## src/rtl/morse_pkg.sv

```systemverilog
// Shared types and default timing for the Morse sequencer slice.
package morse_pkg;

  typedef enum logic [2:0] {
    IDLE,
    DECIDE,
    KEY_ON,
    SYM_GAP,
    CHAR_GAP,
    WORD_GAP
  } state_t;

  // Symbol encoding as presented by the code shift register MSB.
  localparam logic DOT  = 1'b0;
  localparam logic DASH = 1'b1;

  localparam int UNIT_CYCLES_DEF    = 4;
  localparam int DASH_UNITS_DEF     = 3;
  localparam int CHAR_GAP_UNITS_DEF = 3;
  localparam int WORD_GAP_UNITS_DEF = 4;

  // Largest of three unit counts; sizes the unit down-counter.
  function automatic int max3(input int a, input int b, input int c);
    int m;
    m = (a > b) ? a : b;
    return (m > c) ? m : c;
  endfunction

endpackage

```

## src/rtl/morse_seq_ctrl_if.sv

```systemverilog
// Character handshake and shift-register link between the source, the
// code shift register and the Morse sequencer.
interface morse_seq_ctrl_if;
  logic       char_valid;
  logic       char_ready;
  logic       char_load;
  logic       shft_cnt;
  logic [3:0] cntr_data;
  logic       shft_data;
  logic       morse_out;
  logic       busy;

  // Environment side: character source plus shift register.
  modport master (
    output char_valid, cntr_data, shft_data,
    input  char_ready, char_load, shft_cnt, morse_out, busy
  );

  // Sequencer side.
  modport slave (
    input  char_valid, cntr_data, shft_data,
    output char_ready, char_load, shft_cnt, morse_out, busy
  );
endinterface

```

## src/rtl/morse_unit_timer.sv

```systemverilog
// Unit timer: prescaler of UNIT_CYCLES clocks feeding a down-counter of
// units. restart reloads both; done is high on the final clock of the span.
module morse_unit_timer #(
  parameter int UNIT_CYCLES = 4,
  parameter int UW          = 3
) (
  input  logic          clock,
  input  logic          reset_n,
  input  logic          restart,
  input  logic [UW-1:0] load_units,
  output logic          done
);

  localparam int PW = $clog2(UNIT_CYCLES);

  logic [PW-1:0] presc_q;
  logic [UW-1:0] unit_q;

  logic presc_tc;
  assign presc_tc = (presc_q == PW'(UNIT_CYCLES - 1));
  assign done     = presc_tc && (unit_q == '0);

  // Prescaler wraps every unit; unit counter counts down to its terminal count.
  always_ff @(posedge clock or negedge reset_n) begin
    if (!reset_n) begin
      presc_q <= '0;
      unit_q  <= '0;
    end else if (restart) begin
      presc_q <= '0;
      unit_q  <= load_units - UW'(1);
    end else if (presc_tc) begin
      presc_q <= '0;
      if (unit_q != '0) unit_q <= unit_q - UW'(1);
    end else begin
      presc_q <= presc_q + PW'(1);
    end
  end

endmodule

```

## src/rtl/morse_seq_ctrl.sv

```systemverilog
// Morse sequencer: accepts a character, then keys its symbols MSB-first
// with standard unit timing while stepping the code shift register.
//
// state    | meaning
// ---------+-------------------------------------------------------------
// IDLE     | ready for a character; char_load follows char_valid
// DECIDE   | register just loaded; zero length -> word gap, else key
// KEY_ON   | symbol sounding (1 unit dot / DASH_UNITS dash); shift at end
// SYM_GAP  | 1 unit silence between symbols of one character
// CHAR_GAP | silence after the last symbol, then back to IDLE
// WORD_GAP | silence for a space character, then back to IDLE
module morse_seq_ctrl
  import morse_pkg::*;
#(
  parameter int UNIT_CYCLES    = UNIT_CYCLES_DEF,
  parameter int DASH_UNITS     = DASH_UNITS_DEF,
  parameter int CHAR_GAP_UNITS = CHAR_GAP_UNITS_DEF,
  parameter int WORD_GAP_UNITS = WORD_GAP_UNITS_DEF
) (
  input logic             clock,
  input logic             reset_n,
  morse_seq_ctrl_if.slave bus
);

  localparam int UW = $clog2(max3(DASH_UNITS, CHAR_GAP_UNITS, WORD_GAP_UNITS) + 1);

  state_t        state_q, state_d;
  logic          sym_q, sym_d;
  logic          morse_q;
  logic          tmr_restart;
  logic          tmr_done;
  logic [UW-1:0] tmr_load;

  morse_unit_timer #(
    .UNIT_CYCLES (UNIT_CYCLES),
    .UW          (UW)
  ) u_timer (
    .clock      (clock),
    .reset_n    (reset_n),
    .restart    (tmr_restart),
    .load_units (tmr_load),
    .done       (tmr_done)
  );

  // State, latched symbol and the registered key output.
  always_ff @(posedge clock or negedge reset_n) begin
    if (!reset_n) begin
      state_q <= IDLE;
      sym_q   <= DOT;
      morse_q <= 1'b0;
    end else begin
      state_q <= state_d;
      sym_q   <= sym_d;
      morse_q <= (state_d == KEY_ON);
    end
  end

  // Next state, strobes, and timer reload on every state change.
  always_comb begin
    state_d       = state_q;
    sym_d         = sym_q;
    bus.char_load = 1'b0;
    bus.shft_cnt  = 1'b0;
    tmr_load      = UW'(1);

    unique case (state_q)
      IDLE: begin
        if (bus.char_valid) begin
          bus.char_load = 1'b1;
          state_d       = DECIDE;
        end
      end
      DECIDE: begin
        if (bus.cntr_data == 4'd0) begin
          state_d = WORD_GAP;
        end else begin
          sym_d   = bus.shft_data;
          state_d = KEY_ON;
        end
      end
      KEY_ON: begin
        if (tmr_done) begin
          bus.shft_cnt = 1'b1;
          // Count is sampled before the shift register applies the decrement.
          state_d = (bus.cntr_data == 4'd1) ? CHAR_GAP : SYM_GAP;
        end
      end
      SYM_GAP: begin
        if (tmr_done) begin
          sym_d   = bus.shft_data;
          state_d = KEY_ON;
        end
      end
      CHAR_GAP: begin
        if (tmr_done) state_d = IDLE;
      end
      WORD_GAP: begin
        if (tmr_done) state_d = IDLE;
      end
      default: state_d = IDLE;
    endcase

    tmr_restart = (state_d != state_q);
    unique case (state_d)
      KEY_ON:   tmr_load = (sym_d == DASH) ? UW'(DASH_UNITS) : UW'(1);
      CHAR_GAP: tmr_load = UW'(CHAR_GAP_UNITS);
      WORD_GAP: tmr_load = UW'(WORD_GAP_UNITS);
      default:  tmr_load = UW'(1);
    endcase
  end

  assign bus.char_ready = (state_q == IDLE);
  assign bus.busy       = (state_q != IDLE);
  assign bus.morse_out  = morse_q;

endmodule

```

## src/flat_wrapper.sv

```systemverilog
// flat-port wrapper written by rule: the top's interface ports become plain ports
module morse_seq_ctrl_flat import morse_pkg::*;
#(
  parameter int UNIT_CYCLES    = UNIT_CYCLES_DEF,
  parameter int DASH_UNITS     = DASH_UNITS_DEF,
  parameter int CHAR_GAP_UNITS = CHAR_GAP_UNITS_DEF,
  parameter int WORD_GAP_UNITS = WORD_GAP_UNITS_DEF
)
  (clock, reset_n, bus_char_valid, bus_cntr_data, bus_shft_data, bus_char_ready, bus_char_load, bus_shft_cnt, bus_morse_out, bus_busy);
  morse_seq_ctrl_if bus_i ();
  input logic clock;
  input logic reset_n;
  input wire logic [$bits(bus_i.char_valid)-1:0] bus_char_valid;
  input wire logic [$bits(bus_i.cntr_data)-1:0] bus_cntr_data;
  input wire logic [$bits(bus_i.shft_data)-1:0] bus_shft_data;
  output wire logic [$bits(bus_i.char_ready)-1:0] bus_char_ready;
  output wire logic [$bits(bus_i.char_load)-1:0] bus_char_load;
  output wire logic [$bits(bus_i.shft_cnt)-1:0] bus_shft_cnt;
  output wire logic [$bits(bus_i.morse_out)-1:0] bus_morse_out;
  output wire logic [$bits(bus_i.busy)-1:0] bus_busy;
  assign bus_i.char_valid = bus_char_valid;
  assign bus_i.cntr_data = bus_cntr_data;
  assign bus_i.shft_data = bus_shft_data;
  assign bus_char_ready = bus_i.char_ready;
  assign bus_char_load = bus_i.char_load;
  assign bus_shft_cnt = bus_i.shft_cnt;
  assign bus_morse_out = bus_i.morse_out;
  assign bus_busy = bus_i.busy;
  morse_seq_ctrl #(.UNIT_CYCLES(UNIT_CYCLES), .DASH_UNITS(DASH_UNITS), .CHAR_GAP_UNITS(CHAR_GAP_UNITS), .WORD_GAP_UNITS(WORD_GAP_UNITS)) u_core (.clock(clock), .reset_n(reset_n), .bus(bus_i));
endmodule
```

## config.mk

```make
export PLATFORM = ihp-sg13g2
export DESIGN_NAME = morse_seq_ctrl_flat
export DESIGN_NICKNAME = d
export VERILOG_FILES = /design/src/rtl/morse_pkg.sv /design/src/rtl/morse_seq_ctrl_if.sv /design/src/rtl/morse_unit_timer.sv /design/src/rtl/morse_seq_ctrl.sv /design/src/flat_wrapper.sv
export SDC_FILE = /design/constraint.sdc
export NUM_CORES = 1
export LEC_CHECK = 0
export BUFFER_PORTS_ARGS = -buffer_cell sg13g2_buf_2
export CAP_MARGIN = 0
export CORE_AREA = 18 18 81 84
export DETAILED_ROUTE_END_ITERATION = 8
export DIE_AREA = 0 0 99 102
export GPL_TIMING_DRIVEN = 0
export PLACE_DENSITY = 0.57
export SLEW_MARGIN = 10
export SYNTH_ARGS = -nofsm -noshare
export SYNTH_HDL_FRONTEND = slang
export SYNTH_HIERARCHICAL = 1
export SYNTH_SLANG_ARGS = --single-unit
export TNS_END_PERCENT = 30
```

## constraint.sdc

```tcl
create_clock -name clock -period 2.16 [get_ports clock]
set_clock_uncertainty 0.1 [all_clocks]
set_input_delay 0.108 -clock clock [delete_from_list [all_inputs] [get_ports clock]]
set_output_delay 0.108 -clock clock [all_outputs]
set_load 0.02 [all_outputs]
```

==> results_dict.tcl <==
set metrics [dict create \
    tap_cells 0 \
    pwr-share-clk_pct 9.2 \
    placed_area_um2 1240 \
    cts_hold_buf 0 \
    ir_worst_vdd_v 0.00286 \
    dp_slack_ps 391 \
    synth_compound_area_share_pct 14.0 \
    path_cells "nand3b_1, nor3_1, and2_1, nand4_1, o21ai_1, a21oi_1, nor2_1, xnor2_1, a22oi_1, o21ai_1" \
    crit_path_frequent_cell "o21ai_1" \
    hold_viol 0 \
    cts_setup_buffers 0 \
    tns_ps 0 \
    critPathSlowestCell "nor3_1" \
    antenna_cells 0 \
    numPortBuffers 12 \
    crit_fanout 5 \
    vias 536 \
    synthFlopType "dfrbpq_1" \
    grt_overflow 0 \
    avgSynthCellArea_um2 16.0 \
    synthMuxAreaShare_pct 3.25 \
    p_seq_share_pct 55.2 \
    syn_inst 70 \
    cap_violations 0 \
    clockBufferDepth 2 \
    cp_top_family "simple AND/OR/NAND/NOR gates" \
    postRouteAntennaNets 0 \
    path_clk_slew_ps 60 \
    max_slew_margin_pct 86.2 \
    cts_resized 0 \
    hp-class "in -> async" \
    min_period_over_period_pct 83.0 \
    tightestPinTransition_ps 347 \
    synthesis.area_um2 1120 \
    status "finished, final reports clean" \
    netSwitchingPower_mw 0.199 \
    power_frac_comb_pct 35.6 \
    h-tree-depth 1 \
    coreArea_um2 4010 \
    power.density_nw_per_um2 534 \
    dr.pass1.iters 4 \
    die_y_um 102 \
    yosysSeqAreaShare_pct 43.8 \
    cp-start-kind "flop" \
    grt_first_pass_wirelength_um 3220 \
    clock-sinks 10 \
    finalMaxSlewViolations 0 \
    rsz0062_at_grt "false" \
    grt_pass1_vias 544 \
    wl_per_cell_um 21.3 \
    grt_max_degree 9 \
    p_sw_share_pct 29.3 \
    grt_usage_pct 2.89 \
    cts_tree "done" \
    fillCellCount 280 \
    vias_per_cell 6.16 \
    leakagePower_nw 175 \
    cts_buffers 3 \
    die_w_um 99 \
    post-route-drc-count 0 \
    clock_latency_ps 160 \
    path_buf_inv 0 \
    finalWirelength_um 1850 \
    die_area_um2 10100 \
    root_buffer "buf_2" \
    rows 17 \
    yosysTopAreaCellShare_pct 43.8 \
    fmax_mhz 558 \
    gp_congestion 0.492 \
    synth.most_common_cell "dfrbpq_1" \
    cp.arrival_ps 1720 \
    area_delta_synth_final_pct 13.5 \
    drtIter0Drc 31 \
    final_nets 97 \
    setup-violations-final 0 \
    grt_antenna_before_repair 0 \
    synth_comb_area_leader "simple AND/OR/NAND/NOR gates" \
    post-route-min-period_ps 1790 \
    fanout_violations 0 \
    synth-seq-cells 10 \
    synth.top_cells.by_count "dfrbpq_1, o21ai_1, nor2_1" \
    p_int_mw 0.478 \
    design_area_um2 1270 \
    max_stage_delay_ps 330 \
    critPathRequiredTime_ps 2090 \
    syn_nets 78 \
    ios 13 \
    yosys.area_share.simple_pct 30.5 \
    yosys.cell_types.count 26 \
    power_mw 0.677 \
    layout_setup_ws_ps 367 \
    synth_xor_area_share_pct 3.90 \
    critPathKind "reg -> reg" \
    yosys-top-cells-area "dfrbpq_1, o21ai_1, and2_1" \
    start_util_pct 27.9 \
    synth_area_leader_cell "dfrbpq_1" \
    cp-end-kind "flop" \
    yosys_warnings 5 \
    post-dp-hpwl_um 1460 \
    drive_above_1_share_pct 27.6 \
]
[registers in the layout (all words and copies together), names as in the netlist]
register                cells
u_core/u_timer/presc_q      2
u_core/sym_q                1
u_core/bus.morse_out        1
u_core/u_timer/unit_q       3
u_core/state_q              3
[cell type report]
type | instances | area [um2] | share of cell area [%]
plain buffers | 1 | 23.6 | 1.86
clock buffers | 3 | 27.2 | 2.15
inverters | 5 | 27.2 | 2.15
multi-input cells | 54 | 577 | 45.5
flip-flops and latches | 10 | 490 | 38.6
repair buffers | 14 | 123 | 9.73
[worst register-to-register path, stage delays in order, from the launching register on]
cell and delay (ps):
dfrbpq_1 220, nand3b_1 170, nor3_1 330, and2_1 170, nand4_1 110, o21ai_1 110, a21oi_1 70, nor2_1 110
xnor2_1 120, a22oi_1 80, o21ai_1 60
[power by group through the flow]
| stage | registers [mW] | clock network (mW) | logic [mW] |
|---|---|---|---|
| CTS | 0.373 | 0.0655 | 0.244 |
| finish | 0.374 | 0.0626 | 0.241 |
| global route | 0.378 | 0.0758 | 0.276 |
| floorplan | 0.375 | 0 | 0.179 |
| detailed placement | 0.376 | 0 | 0.243 |
| global placement | 0.376 | 0 | 0.235 |
[stage by stage]
stage	std cells	util [%]	hold slack, ps
6_report	87	31.6	29.7
5_1_grt	87	31.6	9.68
4_1_cts	87	31.6	23.2
3_5_place_dp	84	31.0	182
3_3_place_gp	82	30.6	181
2_1_floorplan	70	-	105
[layer usage]
layer | GRT usage, % | vias up | wire length [um]
Metal1 | - | 284 | -
Metal2 | 7.99 | 235 | 1070
Metal3 | 3.98 | 17 | 714
Metal4 | 0 | 0 | 68
Metal5 | 0 | - | 0
[final timing paths]
check,from,end,slack (ps),cells after the start
setup / recovery,u_core/u_timer/presc_q[0]$_DFF_PN0_,u_core/u_timer/unit_q[1]$_DFFE_PN0P_,370,10
hold / removal,reset_n,u_core/u_timer/unit_q[2]$_DFFE_PN0P_,30,1
setup reg to reg,u_core/u_timer/presc_q[0]$_DFF_PN0_,u_core/u_timer/unit_q[1]$_DFFE_PN0P_,370,10
hold reg to reg,u_core/u_timer/presc_q[0]$_DFF_PN0_,u_core/u_timer/presc_q[0]$_DFF_PN0_,200,1
max in group asynchronous,reset_n,u_core/state_q[2]$_DFF_PN0_,1640,2
min in group clock,bus_shft_data,u_core/sym_q$_DFF_PN0_,50,2
[kinds of logic (layout without fill, tap and decap cells)]
| logic type | Yosys count | count (layout) |
|---|---|---|
| xor gates and xnor gates | 3 | 3 |
| muxes | 2 | 2 |
| AOI/OAI and AO/OA | 16 | 16 |
| and+or+nand+nor | 33 | 33 |
| DFF | 10 | 10 |
| buffers and inverters | 6 | 23 |
[cell usage in the layout (no fill, tap or decap), types with 2 or more instances in the layout]
cell / Yosys / final
nor3_1: 2 / 2
o21ai_1: 8 / 8
mux2_1: 2 / 2
and2_1: 5 / 5
nand2b_1: 2 / 2
xnor2_1: 3 / 3
a21oi_1: 4 / 4
nand2_1: 3 / 3
inv_1: 5 / 5
nor3_2: 2 / 2
buf_2: 0 / 15
dfrbpq_1: 10 / 10
nor2b_1: 3 / 3
a22oi_1: 3 / 3
buf_1: 0 / 2
nor2_1: 6 / 6
Note: power is estimated with default switching activity, not from simulation.
